`config.mk`:
```
export PLATFORM = asap7
export DESIGN_NAME = countdown_timer
export DESIGN_NICKNAME = d
export VERILOG_FILES = /design/src/rtl/countdown_timer_pkg.sv /design/src/rtl/countdown_timer_digit.sv /design/src/rtl/countdown_timer.sv
export SDC_FILE = /design/constraint.sdc
export NUM_CORES = 1
export LEC_CHECK = 0
export BUFFER_PORTS_ARGS = -buffer_cell BUFx4_ASAP7_75t_R
export CORE_AREA = 2 2 10.1 10.3
export CORNER = BC
export DETAILED_ROUTE_END_ITERATION = 10
export DIE_AREA = 0 0 12.1 12.3
export GPL_TIMING_DRIVEN = 0
export PLACE_DENSITY = 0.73
export SYNTH_ARGS = -nofsm -noshare
export SYNTH_HDL_FRONTEND = slang
export SYNTH_SLANG_ARGS = --single-unit
export TNS_END_PERCENT = 20
```
`constraint.sdc`:
```
# times in ps, capacitances in fF
create_clock -name Clk -period 320 [get_ports Clk]
set_input_delay 16 -clock Clk [delete_from_list [all_inputs] [get_ports Clk]]
set_output_delay 16 -clock Clk [all_outputs]
set_load 5 [all_outputs]
```
`src/rtl/countdown_timer_pkg.sv`:
```
// countdown_timer_pkg: shared state encoding, BCD digit limits and a digit clamp helper.
package countdown_timer_pkg;
  localparam logic [1:0] IDLE    = 2'd0;
  localparam logic [1:0] RUN     = 2'd1;
  localparam logic [1:0] PAUSED  = 2'd2;
  localparam logic [1:0] EXPIRED = 2'd3;
  localparam logic [3:0] DIGIT_MAX    = 4'd9;
  localparam logic [3:0] SEC_TENS_MAX = 4'd5;
  function automatic logic [3:0] clamp_digit(input logic [3:0] d, input logic [3:0] lim);
    return (d > lim) ? lim : d;
  endfunction
endpackage

```
`src/rtl/countdown_timer_digit.sv`:
```
// bcd_down_digit: one BCD down-counting digit wrapping 0 -> MODE with borrow-out; load has priority.
module bcd_down_digit
  import countdown_timer_pkg::*;
#(
  parameter logic [3:0] MODE = DIGIT_MAX
) (
  input  logic       clk_i,
  input  logic       rst_ni,
  input  logic       en_i,
  input  logic       ld_i,
  input  logic [3:0] ld_val_i,
  output logic [3:0] digit_o,
  output logic       borrow_o
);
  logic [3:0] digit_q, digit_d;
  assign digit_o  = digit_q;
  assign borrow_o = en_i && digit_q == 4'd0;
  always_comb digit_d = ld_i ? ld_val_i : en_i ? ((digit_q == 4'd0) ? MODE : digit_q - 4'd1) : digit_q;
  always_ff @(posedge clk_i or negedge rst_ni)
    if (!rst_ni) digit_q <= 4'd0;
    else         digit_q <= digit_d;
endmodule

```
`src/rtl/countdown_timer.sv`:
```
// countdown_timer: BCD mm:ss down-counter with pause, expiry pulse and timed alarm.
// Define COUNTDOWN_AUTO_RELOAD_EN to reload the last preset on expiry and keep running.
module countdown_timer
  import countdown_timer_pkg::*;
#(
  parameter int MAX_MIN     = 59,
  parameter int ALARM_TICKS = 5
) (
  input  logic       Clk,
  input  logic       RST_N,
  input  logic       TICK,
  input  logic       LOAD,
  input  logic [7:0] Data_Min,
  input  logic [7:0] Data_Sec,
  input  logic       START,
  input  logic       PAUSE,
  output logic [7:0] Minutes,
  output logic [7:0] Seconds,
  output logic       Running,
  output logic       Done,
  output logic       Alarm
);
  localparam logic [3:0] MAX_T      = 4'(MAX_MIN / 10);
  localparam logic [3:0] MAX_U      = 4'(MAX_MIN % 10);
  localparam logic [3:0] ALARM_INIT = 4'(ALARM_TICKS);
  logic [1:0] state_q, state_d;
  logic [3:0] acnt_q, acnt_d;
  logic alarm_q, alarm_d, done_q, running_q;
  logic [3:0] mt_c, mu_c;
  logic [7:0] pre_min, pre_sec;
  logic [15:0] ld_val;
  logic ld, zero, is_one, pause_act, start_act, tk, dec, expire;
  logic b_su, b_st, b_mu, b_mt;
  logic [1:0] expire_state;
  assign mt_c    = clamp_digit(Data_Min[7:4], DIGIT_MAX);
  assign mu_c    = clamp_digit(Data_Min[3:0], DIGIT_MAX);
  assign pre_min = (int'(mt_c) * 10 + int'(mu_c) > MAX_MIN) ? {MAX_T, MAX_U} : {mt_c, mu_c};
  assign pre_sec = {clamp_digit(Data_Sec[7:4], SEC_TENS_MAX), clamp_digit(Data_Sec[3:0], DIGIT_MAX)};
  assign zero      = {Minutes, Seconds} == 16'h0000;
  assign is_one    = {Minutes, Seconds} == 16'h0001;
  assign pause_act = PAUSE && state_q == RUN;
  assign start_act = START && (state_q == EXPIRED || (state_q != RUN && !zero));
  assign tk        = TICK && !LOAD && !pause_act && !start_act;
  assign dec       = tk && state_q == RUN;
  assign expire    = dec && is_one;
`ifdef COUNTDOWN_AUTO_RELOAD_EN
  logic [15:0] shadow_q;
  always_ff @(posedge Clk or negedge RST_N)
    if (!RST_N)    shadow_q <= 16'h0000;
    else if (LOAD) shadow_q <= {pre_min, pre_sec};
  assign ld           = LOAD || expire;
  assign ld_val       = LOAD ? {pre_min, pre_sec} : shadow_q;
  assign expire_state = RUN;
`else
  assign ld           = LOAD;
  assign ld_val       = {pre_min, pre_sec};
  assign expire_state = EXPIRED;
`endif
  bcd_down_digit #(.MODE(DIGIT_MAX)) u_sec_u (.clk_i(Clk), .rst_ni(RST_N), .en_i(dec), .ld_i(ld),
    .ld_val_i(ld_val[3:0]), .digit_o(Seconds[3:0]), .borrow_o(b_su));
  bcd_down_digit #(.MODE(SEC_TENS_MAX)) u_sec_t (.clk_i(Clk), .rst_ni(RST_N), .en_i(b_su), .ld_i(ld),
    .ld_val_i(ld_val[7:4]), .digit_o(Seconds[7:4]), .borrow_o(b_st));
  bcd_down_digit #(.MODE(DIGIT_MAX)) u_min_u (.clk_i(Clk), .rst_ni(RST_N), .en_i(b_st), .ld_i(ld),
    .ld_val_i(ld_val[11:8]), .digit_o(Minutes[3:0]), .borrow_o(b_mu));
  bcd_down_digit #(.MODE(DIGIT_MAX)) u_min_t (.clk_i(Clk), .rst_ni(RST_N), .en_i(b_mu), .ld_i(ld),
    .ld_val_i(ld_val[15:12]), .digit_o(Minutes[7:4]), .borrow_o(b_mt));
  // Decrement is only enabled while RUN with a nonzero count, so the chain never borrows past 00:00.
  always_comb assert (!b_mt);
  always_comb begin
    state_d = state_q;
    alarm_d = alarm_q;
    acnt_d  = acnt_q;
    if (LOAD) begin
      state_d = IDLE;
      alarm_d = 1'b0;
      acnt_d  = 4'd0;
    end else if (pause_act) begin
      state_d = PAUSED;
    end else if (start_act) begin
      state_d = (state_q == EXPIRED) ? IDLE : RUN;
      alarm_d = (state_q == EXPIRED) ? 1'b0 : alarm_q;
      acnt_d  = (state_q == EXPIRED) ? 4'd0 : acnt_q;
    end else if (tk) begin
      if (alarm_q) begin
        acnt_d  = acnt_q - 4'd1;
        alarm_d = acnt_q != 4'd1;
        state_d = (acnt_q == 4'd1 && state_q == EXPIRED) ? IDLE : state_q;
      end
      if (expire) begin
        state_d = expire_state;
        alarm_d = 1'b1;
        acnt_d  = ALARM_INIT;
      end
    end
  end
  always_ff @(posedge Clk or negedge RST_N)
    if (!RST_N) begin
      state_q   <= IDLE;
      acnt_q    <= 4'd0;
      alarm_q   <= 1'b0;
      done_q    <= 1'b0;
      running_q <= 1'b0;
    end else begin
      state_q   <= state_d;
      acnt_q    <= acnt_d;
      alarm_q   <= alarm_d;
      done_q    <= expire;
      running_q <= state_d == RUN;
    end
  assign Running = running_q;
  assign Done    = done_q;
  assign Alarm   = alarm_q;
endmodule
```
==> impl_results.md, run 1 <==
* Hold Path Stages at 4
* Slew Limit Headroom at 0.738
* Crit-path max FO at 6
* Fraction of registers with async set/reset at 1.00
* Rows at 30
* Final GP Congestion at about 0.56
* Core box area at 65.2 um2
* DR DRC count at 0
* Outcome: complete, no violations
* Routed WL per cell at about 1.6 um
* Final WL at 536 um
* Worst Tran Pin Value at 83.9 ps
* Reg2reg start: u_sec_t.digit_o[0]$_DFFE_PN0P_
* CP arrival at 256 ps
* Req. time, crit path at 343 ps
* Worst setup EP type: register
* Die X at 12.1 um
* Ant. Diodes at 0
* TritonCTS clock tree: built
* Count leader, synth: INVx1
* Min-Delay Path Class: input pin to register
* Die area at 149 um2
* Power consumption at 316 uW
* Post-DP HPWL at about 440 um
* Synth Flop Type: DFFASRHQNx1
* Leakage at 16.8 nW
* Share of cells above drive strength 1 at 0.404
* CP startpoint: u_sec_t.digit_o[0]$_DFFE_PN0P_
* Slew Viols, Final at 0
* Setup TNS at 0 ps
* Max clock buf depth at 2
* Synth warn at 1
* Crit path kind: register to register
* Leading area contributor after synthesis: DFFASRHQNx1
* First DRT Iteration DRCs at a little under 60
* Yosys cell types at 32
* CTS Buf Count at 3
* Mapped Avg Cell Area at 0.132 um2
* Multi-input logic area at approximately 13 um2
* DR vias/cell at 6.11
* Crit path setup slack, layout at 87.7 ps
* Pin count of the biggest net entering global routing at 26
* Synth area leaders: DFFASRHQNx1, OA21x2, AO21x1, INVx1, AND2x2
* Clock sink total at 25
* Synth top cells by count: INVx1, DFFASRHQNx1, AO21x1, OA21x2, AND2x2
* Fmax at 4300 MHz
* DR vias at 1998
* Clk slew on worst S/H paths at 31 ps
* Clk root buf: BUFx2
* Area growth, synth to finish at 30.6%
* Period minus WS final at 232 ps
* Clk Latency, worst-skew pair at 37 ps
* Nets@finish at 290
* Number of global-route vias before repair at 1901
* Final setup viols at 0
* Synth Instances at ~190
* TritonRoute pass-1 iters at 3
* Global-route usage over all layers at 0.0441
* Maximum VDD drop at 2020 uV
* Skew final at 3.53 ps
* Final hold vios at 0
* Port bufs at 39
* Setup WS pre-CTS at 94.0 ps
* Yosys top cell area share at 0.375
* Worst R2R Path Depth at 6
* Post-Syn Area at about 25 um2
* Global-route wire length before repair at about 880 um
* Chip Height at 12.3 um
* H-tree levels at 1
* #FFs+latches synth at 25
* I/O pin total at 41
* Remaining antenna violation count after routing at 0
* Max Cap Viol at 0
* Resize count post-CTS at 0
* Crit path launch type: register
* Final core utilization at 0.506
* RSZ-0062 raised after global routing: no
* Seq/Total Area, Yosys at 0.375
* Fillers at between 300 and 400
* Sequential cell area at between 9 and 10 um2
* Min-delay src: Data_Min[1]
* Crit share post-route at 0.726
* Initial core utilization at 0.388
* Total gr overflow at 0
* Pwr dens at 9580 nW/um2
## layer usage
layer	routed length (um)	global-route usage
M5	25	0.0149
M7	0	0
M6	0	0
M3	257	0.0888
M4	52	0.0167
M2	201	0.0937
## power breakdown
part | total [mW] | switching [mW] | leakage, nW | internal, mW
sequential | 0.121 | 0.0183 | 2.75 | 0.103
combinational | 0.143 | 0.0728 | 13.8 | 0.0705
clock | 0.0519 | 0.0350 | 0.174 | 0.0168
total | 0.316 | 0.126 | 16.8 | 0.190
## per-stage QoR
| stage | instances | hold slack (ps) | instance area (um2) |
|---|---|---|---|
| 2_1_floorplan | 215 | -0.903 | 26.3 |
| 3_3_place_gp | 314 | 25.0 | 32.1 |
| 3_5_place_dp | 314 | 24.5 | 32.1 |
| 4_1_cts | 327 | 2.73 | 33.0 |
| 5_1_grt | 327 | 2.96 | 33.0 |
| 6_report | 327 | 3.61 | 33.0 |
## critical path: stages (launching register included)
cell	delay, ps
DFFASRHQNx1	61
AND4x2	39
AND5x2	33
AOI21x1	16
OR3x1	29
OR4x1	31
OAI21x1	7
## kinds of logic (layout without fill, tap and decap cells)
kind of cell           Yosys count  in the layout  share of synthesized area
flip-flops                      25             25                      0.375
other                            1             25                    0.00173
XOR/XNOR                         3              3                     0.0190
AO/OA/AOI/OAI                   60             60                      0.271
buffers and inverters           41             93                     0.0905
AND/OR/NAND/NOR                 61             61                      0.243
## cell usage in the layout, fill, tap and decap left out, drive strengths merged, types with 3 or more instances in the layout
cell       count
AND4           7
OAI21          4
OAI22          3
DFFASRHQN     25
AO21          16
NAND3          3
NOR2           7
XNOR2          3
OA21          16
AND3           5
INV           33
TIEHI         25
AND2          15
OR3           12
AOI21          8
NAND2          5
BUF           60
OR4            4
OA211          3
## area by class of cell
type                            count  area share
Clock buffer                        4     0.00883
Sequential cell                    25       0.287
Inverter                           33      0.0455
Timing Repair Buffer               48       0.140
Tap cell                           60      0.0530
Tie cell                           25      0.0331
Buffer                              8      0.0239
Multi-Input combinational cell    124       0.408
## state kept, by name, indices dropped and copies added, names as in the netlist
| signal | flops |
|---|---|
| state_q | 2 |
| Alarm | 1 |
| Running | 1 |
| acnt_q | 4 |
| Done | 1 |
| u_sec_t.digit_o | 4 |
| u_sec_u.digit_o | 4 |
| u_min_t.digit_o | 4 |
| u_min_u.digit_o | 4 |
## path summary, 6_finish.rpt
check	endpoint	slack [ps]
setup reg to reg	acnt_q[1]$_DFFE_PN0P_	88
hold / removal	u_min_u.digit_o[1]$_DFFE_PN0P_	4
hold reg to reg	acnt_q[1]$_DFFE_PN0P_	43
min in group asynchronous	u_sec_u.digit_o[0]$_DFFE_PN0P_	12
setup / recovery	acnt_q[1]$_DFFE_PN0P_	88
max in group asynchronous	u_sec_u.digit_o[3]$_DFFE_PN0P_	285
## what timing repair did
action / 4_1_cts / 5_1_grt
setup buffers: 0 / 0
hold buffers: 9 / 0
endpoints found under the hold margin: 29 / 0
No activity file was read; power rests on OpenSTA's default activity.
==> run 2: changes to the inputs <==
==> constraint.sdc (replaced) <==
# times in ps, capacitances in fF
create_clock -name Clk -period 215 [get_ports Clk]
set_input_delay 10.75 -clock Clk [delete_from_list [all_inputs] [get_ports Clk]]
set_output_delay 10.75 -clock Clk [all_outputs]
set_load 5 [all_outputs]
==> run 2 against run 1 <==
Net effect: clock skew down 0.24 ps; utilization up 3.0 points; count of clock-buffer cells in the layout stayed put; largest cell class unchanged.
==> impl_results.md, run 2 (synthesis results as in run 1) <==
* Top delay family on crit path: simple AND/OR/NAND/NOR gates
* Crit path launch type: register
* Global-route usage over all layers at 0.0462
* CP Cell Sequence: AND2x2 > AND5x2 > NAND3x2 > INVx3 > OR3x1 > OR4x1 > OAI21x1
* Power consumption at 499 uW
* Slew Limit Headroom at 0.737
* Min-Delay Path Class: input pin to register
* M4 Use GR at 0.0185
* Final hold vios at 0
* Pwr dens at between 10000 and 15000 nW/um2
* Core box area at 65.2 um2
* Chip Height at 12.3 um
* Final core utilization at 0.537
* Cell Count, Final, Fillers Out at 347
* TritonCTS clock tree: built
* Max Cap Viol at 0
* Number of global-route vias before repair at 2101
* Ant. Diodes at 0
* Leakage at 18.7 nW
* First DRT Iteration DRCs at 49
* Most common cell after layout, fill and taps aside: BUFx4
* Most frequent cells in the layout: BUFx4, INVx1, DFFASRHQNx1, TIEHIx1, BUFx2
* Area after DPL at 32.1 um2
* Rows at 30
* R2R Path End: acnt_q[1]$_DFFE_PN0P_
* Routed WL per cell at 1.66 um
* WP buf/inv at 1
* Slowest cell on the critical path: DFFASRHQNx1
* Fmax at 4680 MHz
* Final GP Congestion at 0.556
* CP max stage delay at 54 ps
* Reg2reg start: u_sec_u.digit_o[3]$_DFFE_PN0P_
* DR vias at around 2100
* Die X at roughly 12 um
* Fillers at 375
* Top Usage Layer GRT: M3
* WHS Endpoint: u_min_t.digit_o[1]$_DFFE_PN0P_
* Nets@finish at 310
* Crit share post-route at 0.994
* Outcome: complete, no violations
* TritonRoute pass-1 iters at 4
* Die area at between 100 and 150 um2
* R2r setup slk at 1 ps
* Final WL at 577 um
* Area growth, synth to finish at 38.3%
* Port bufs at 39
* Period minus WS final at 214 ps
* Slew Viols, Final at 0
* I/O pin total at 41
* M2 usage in global routing at 0.0909
* M3 Use GR at 0.0992
* Req. time, crit path at around 240 ps
* H-tree levels at 1
* Clock sink total at 25
* Min-delay src: Data_Min[5]
* Remaining antenna violation count after routing at 0
* Maximum VDD drop at 3430 uV
* Initial core utilization at 0.388
* DR DRC count at 0
* Global-route wire length before repair at 935 um
* Worst R2R Path Depth at 7
* Post-DP HPWL at 434 um
* Final setup viols at 0
* Worst Tran Pin Value at 84.1 ps
* DR vias/cell at 6.04
* Crit path kind: register to register
* Clk Latency, worst-skew pair at 37 ps
* Skew final at ~3.3 ps
* Clk root buf: BUFx2
* Hold Path Stages at 3
* Max clock buf depth at 2
* Worst setup EP type: register
* Share of cells above drive strength 1 at 0.456
* Crit-path max FO at 6
* Pin count of the biggest net entering global routing at 26
* CP arrival at 237 ps
* Cell total after placement at 314
* Final Cell Area at 35.0 um2
* CTS Buf Count at 3
* Clk slew on worst S/H paths at 31 ps
* Total gr overflow at 0
==> run 2: repair_timing <==
item / 4_1_cts / 5_1_grt
hold buffers: 12 / 0
pin swaps: 0 / 4
setup endpoints to repair: 4 / 2
setup buffers: 12 / 5
endpoints found under the hold margin: 30 / 0
gates resized for setup: 0 / 4
==> run 2: power breakdown <==
part	internal, mW	leakage [nW]	switching [mW]	total (mW)
clock network	0.0251	0.174	0.0530	0.0781
registers	0.153	2.75	0.0172	0.170
logic	0.125	15.8	0.126	0.251
==> run 2: final cells by class <==
| class | instances | area (um2) | area share |
|---|---|---|---|
| clock buffer | 4 | 0.292 | 0.00834 |
| buffer | 8 | 0.787 | 0.0225 |
| inverter | 33 | 1.50 | 0.0429 |
| tie | 25 | 1.09 | 0.0313 |
| multi-input combinational | 124 | 13.7 | 0.393 |
| tap | 60 | 1.75 | 0.0500 |
| timing repair buffer | 68 | 6.34 | 0.181 |
| sequential | 25 | 9.48 | 0.271 |
==> run 2: how the worst max path moves through the flow <==
| stage | start | end | slack [ps] | cells past startpoint |
|---|---|---|---|---|
| final | u_sec_u.digit_o[3]$_DFFE_PN0P_ | acnt_q[1]$_DFFE_PN0P_ | 1 | 7 |
| after global routing | u_sec_u.digit_o[3]$_DFFE_PN0P_ | acnt_q[1]$_DFFE_PN0P_ | -2 | 7 |
| after CTS | u_sec_u.digit_o[3]$_DFFE_PN0P_ | acnt_q[1]$_DFFE_PN0P_ | 0.07 | 7 |
| after detailed placement | u_sec_t.digit_o[0]$_DFFE_PN0P_ | acnt_q[1]$_DFFE_PN0P_ | -8 | 6 |
| after global placement | u_sec_t.digit_o[0]$_DFFE_PN0P_ | acnt_q[1]$_DFFE_PN0P_ | -8 | 6 |
| after floorplan | u_sec_t.digit_o[0]$_DFFE_PN0P_ | acnt_q[1]$_DFFE_PN0P_ | 2 | 6 |
==> run 2: metrics by stage <==
stage	hold slack, ps	setup TNS (ps)	setup slack, ps
after CTS	1.44	0	0.0702
final	1.66	0	1.29
after detailed placement	19.2	-10.4	-8.45
after global placement	19.7	-10.2	-8.18
after floorplan	-6.15	0	1.75
after global routing	0.639	-2.38	-2.38
==> run 2: worst register-to-register path, stage delays in order (launching register included) <==
cell         delay (ps)
DFFASRHQNx1          54
AND2x2               27
AND5x2               27
NAND3x2              16
INVx3                11
OR3x1                29
OR4x1                31
OAI21x1               7
==> run 2: layer usage <==
layer | routed length [um] | vias up
M7 | 0 | -
M6 | 0 | 0
M5 | 29 | 0
M4 | 58 | 27
M3 | 289 | 123
M2 | 200 | 1118
M1 | - | 827
==> run 3: changes to the inputs <==
--- a/config.mk
+++ b/config.mk
@@ -5,13 +5,13 @@
 export SDC_FILE = /design/constraint.sdc
 export NUM_CORES = 1
 export LEC_CHECK = 0
-export BUFFER_PORTS_ARGS = -buffer_cell BUFx4_ASAP7_75t_R
 export CORE_AREA = 2 2 10.1 10.3
 export CORNER = BC
 export DETAILED_ROUTE_END_ITERATION = 10
 export DIE_AREA = 0 0 12.1 12.3
+export DONT_BUFFER_PORTS = 1
 export GPL_TIMING_DRIVEN = 0
-export PLACE_DENSITY = 0.73
+export PLACE_DENSITY = 0.67
 export SYNTH_ARGS = -nofsm -noshare
 export SYNTH_HDL_FRONTEND = slang
 export SYNTH_SLANG_ARGS = --single-unit
==> run 3 against run 2 <==
Net effect: die area unchanged; utilization decreased by 3.7 points; worst setup slack improved by 4.4 ps; cell area decreased by 7.0%; highest routed layer unchanged; power decreased by 6.8%; critical path depth decreased by 1; sequential share of layout area increased by 2.0 points; count of clock-buffer cells in the layout unchanged; largest power group unchanged.
==> impl_results.md, run 3 (synthesis results as in run 1) <==
* Worst setup path end: acnt_q[1]$_DFFE_PN0P_
* Crit path setup slack, layout at approximately 5.7 ps
* Pwr dens at 14300 nW/um2
* CP arrival at 234 ps
* Port bufs at 0
* DR vias/cell at 6.10
* Final hold vios at 0
* Min Hold Slack at 0.946 ps
* Global-route usage over all layers at 0.0452
* CP Cell Sequence: AND4x2 > AND5x2 > AOI21x1 > OR3x1 > OR4x1 > OAI21x1
* Maximum VDD drop at 3700 uV
* Crit path launch type: register
* Crit-path max FO at 4
* Setup WS pre-CTS at -7.66 ps
* Crit path kind: register to register
* Clk root buf: BUFx2
* Worst Tran Pin Value at slightly above 80 ps
* Multi-input logic area at approximately 14 um2
* First DRT Iteration DRCs at 34
* I/O pin total at 41
* DR vias at 2007
* Share of cells above drive strength 1 at 0.420
* Max clock buf depth at 2
* Reg2reg start: u_sec_t.digit_o[3]$_DFFE_PN0P_
* Chip Height at 12.3 um
* Core box area at approximately 65 um2
* Most frequent cells in the layout: BUFx2, INVx1, DFFASRHQNx1, TIEHIx1, BUFx3
* CP max stage delay at 50 ps
* Post-DP HPWL at around 420 um
* Slowest cell on the critical path: DFFASRHQNx1
* Ant. Diodes at 0
* DR DRC count at 0
* Area growth, synth to finish at 28.7%
* Slew Limit Headroom at 0.745
* Skew final at 3.57 ps
* Worst R2R Path Depth at 6
* Min-Delay Path Class: input pin to register
* Fillers at 363
* Remaining antenna violation count after routing at 0
* Final setup viols at 0
* Fmax at 4780 MHz
* Initial core utilization at 0.388
* Crit share post-route at 0.974
* Worst setup EP type: register
* Die area at 149 um2
* Clk Latency, worst-skew pair at ~38 ps
* Routed WL per cell at 1.74 um
* Crit path depth at 6
* Top delay family on crit path: simple AND/OR/NAND/NOR gates
* Final GP Congestion at 0.536
* R2R Path End: acnt_q[1]$_DFFE_PN0P_
* Req. time, crit path at 240 ps
* R2r setup slk at 6 ps
* H-tree levels at 1
* Clk slew on worst S/H paths at ~32 ps
* Total gr overflow at 0
* Setup TNS at 0 ps
* Rows at 30
* Outcome: complete, no violations
* Leakage at 16.6 nW
* Final WL at 572 um
* WP buf/inv at 0
* Number of global-route vias before repair at roughly 1900
* CP startpoint: u_sec_t.digit_o[3]$_DFFE_PN0P_
* Nets@finish at 292
* Die X at around 12 um
* Slew Viols, Final at 0
* TritonCTS clock tree: built
* CTS Buf Count at 3
* Max Cap Viol at 0
* Most common cell after layout, fill and taps aside: BUFx2
* Pin count of the biggest net entering global routing at 26
* Period minus WS final at 209 ps
* Clock sink total at 25
* Global-route wire length before repair at 890 um
* RSZ-0062 raised after global routing: no
* TritonRoute pass-1 iters at 2
* Sequential cell area at 9.48 um2
run 3: cell count changes in the layout (fill, tap and decap cells not counted), sizes merged:
cell	previous run	this run
BUF	80	62
run 3: worst min-delay path by stage:
stage | cells after the start | slack, ps | start | end
6_report | 4 | 0.9 | Data_Min[3] | u_min_u.digit_o[2]$_DFFE_PN0P_
5_1_grt | 4 | 1 | Data_Min[3] | u_min_u.digit_o[2]$_DFFE_PN0P_
4_1_cts | 4 | 1 | Data_Min[3] | u_min_u.digit_o[2]$_DFFE_PN0P_
3_5_place_dp | 0 | -5 | RST_N | state_q[1]$_DFF_PN0_
3_3_place_gp | 0 | -5 | RST_N | Running$_DFF_PN0_
2_1_floorplan | 0 | -6 | RST_N | Alarm$_DFFE_PN0P_
run 3: worst reg2reg max path: stages (launching register included):
cell	delay, ps
DFFASRHQNx1	50
AND4x2	30
AND5x2	35
AOI21x1	16
OR3x1	30
OR4x1	28
OAI21x1	7
run 3: metrics by stage:
| step | utilization | cell area (um2) | std cells | total power, mW |
|---|---|---|---|---|
| floorplan | - | 26.3 | 215 | 0.328 |
| global placement | 0.431 | 28.1 | 275 | 0.343 |
| detailed placement | 0.431 | 28.1 | 275 | 0.344 |
| CTS | 0.485 | 31.6 | 320 | 0.457 |
| global route | 0.499 | 32.5 | 329 | 0.483 |
| finish | 0.499 | 32.5 | 329 | 0.465 |
run 3: where the power goes:
| part | total (mW) | internal (mW) | switching, mW | leakage [nW] |
|---|---|---|---|---|
| clock network | 0.0795 | 0.0251 | 0.0545 | 0.174 |
| logic | 0.215 | 0.0959 | 0.119 | 13.7 |
| registers | 0.171 | 0.153 | 0.0183 | 2.75 |
run 3: final cells by class:
class,count,share of cell area
clock buffers,4,0.00896
well taps,60,0.0538
repair buffers,50,0.120
inverters,33,0.0461
flip-flops and latches,25,0.291
plain buffers,8,0.0242
multi-input cells,124,0.422
tie cells,25,0.0336
run 3: timing repair:
action / in CTS / in global routing
endpoints found under the hold margin: 43 / 0
gates resized for setup: 1 / 3
hold buffers: 32 / 0
pin swaps: 3 / 6
cloned: 0 / 0
endpoints found under the setup margin: 4 / 3
setup buffers: 9 / 9
run 3: per-layer routing:
metal  vias to the layer above  wire length, um  part of all wire  GRT usage
M1                         791                -                 -          -
M3                         106              274              0.48     0.0906
M4                          22               51             0.089     0.0167
M5                           0               35             0.061     0.0204
M2                        1088              211              0.37     0.0928
M7                           -                0                 0          0
M6                           0                0                 0          0
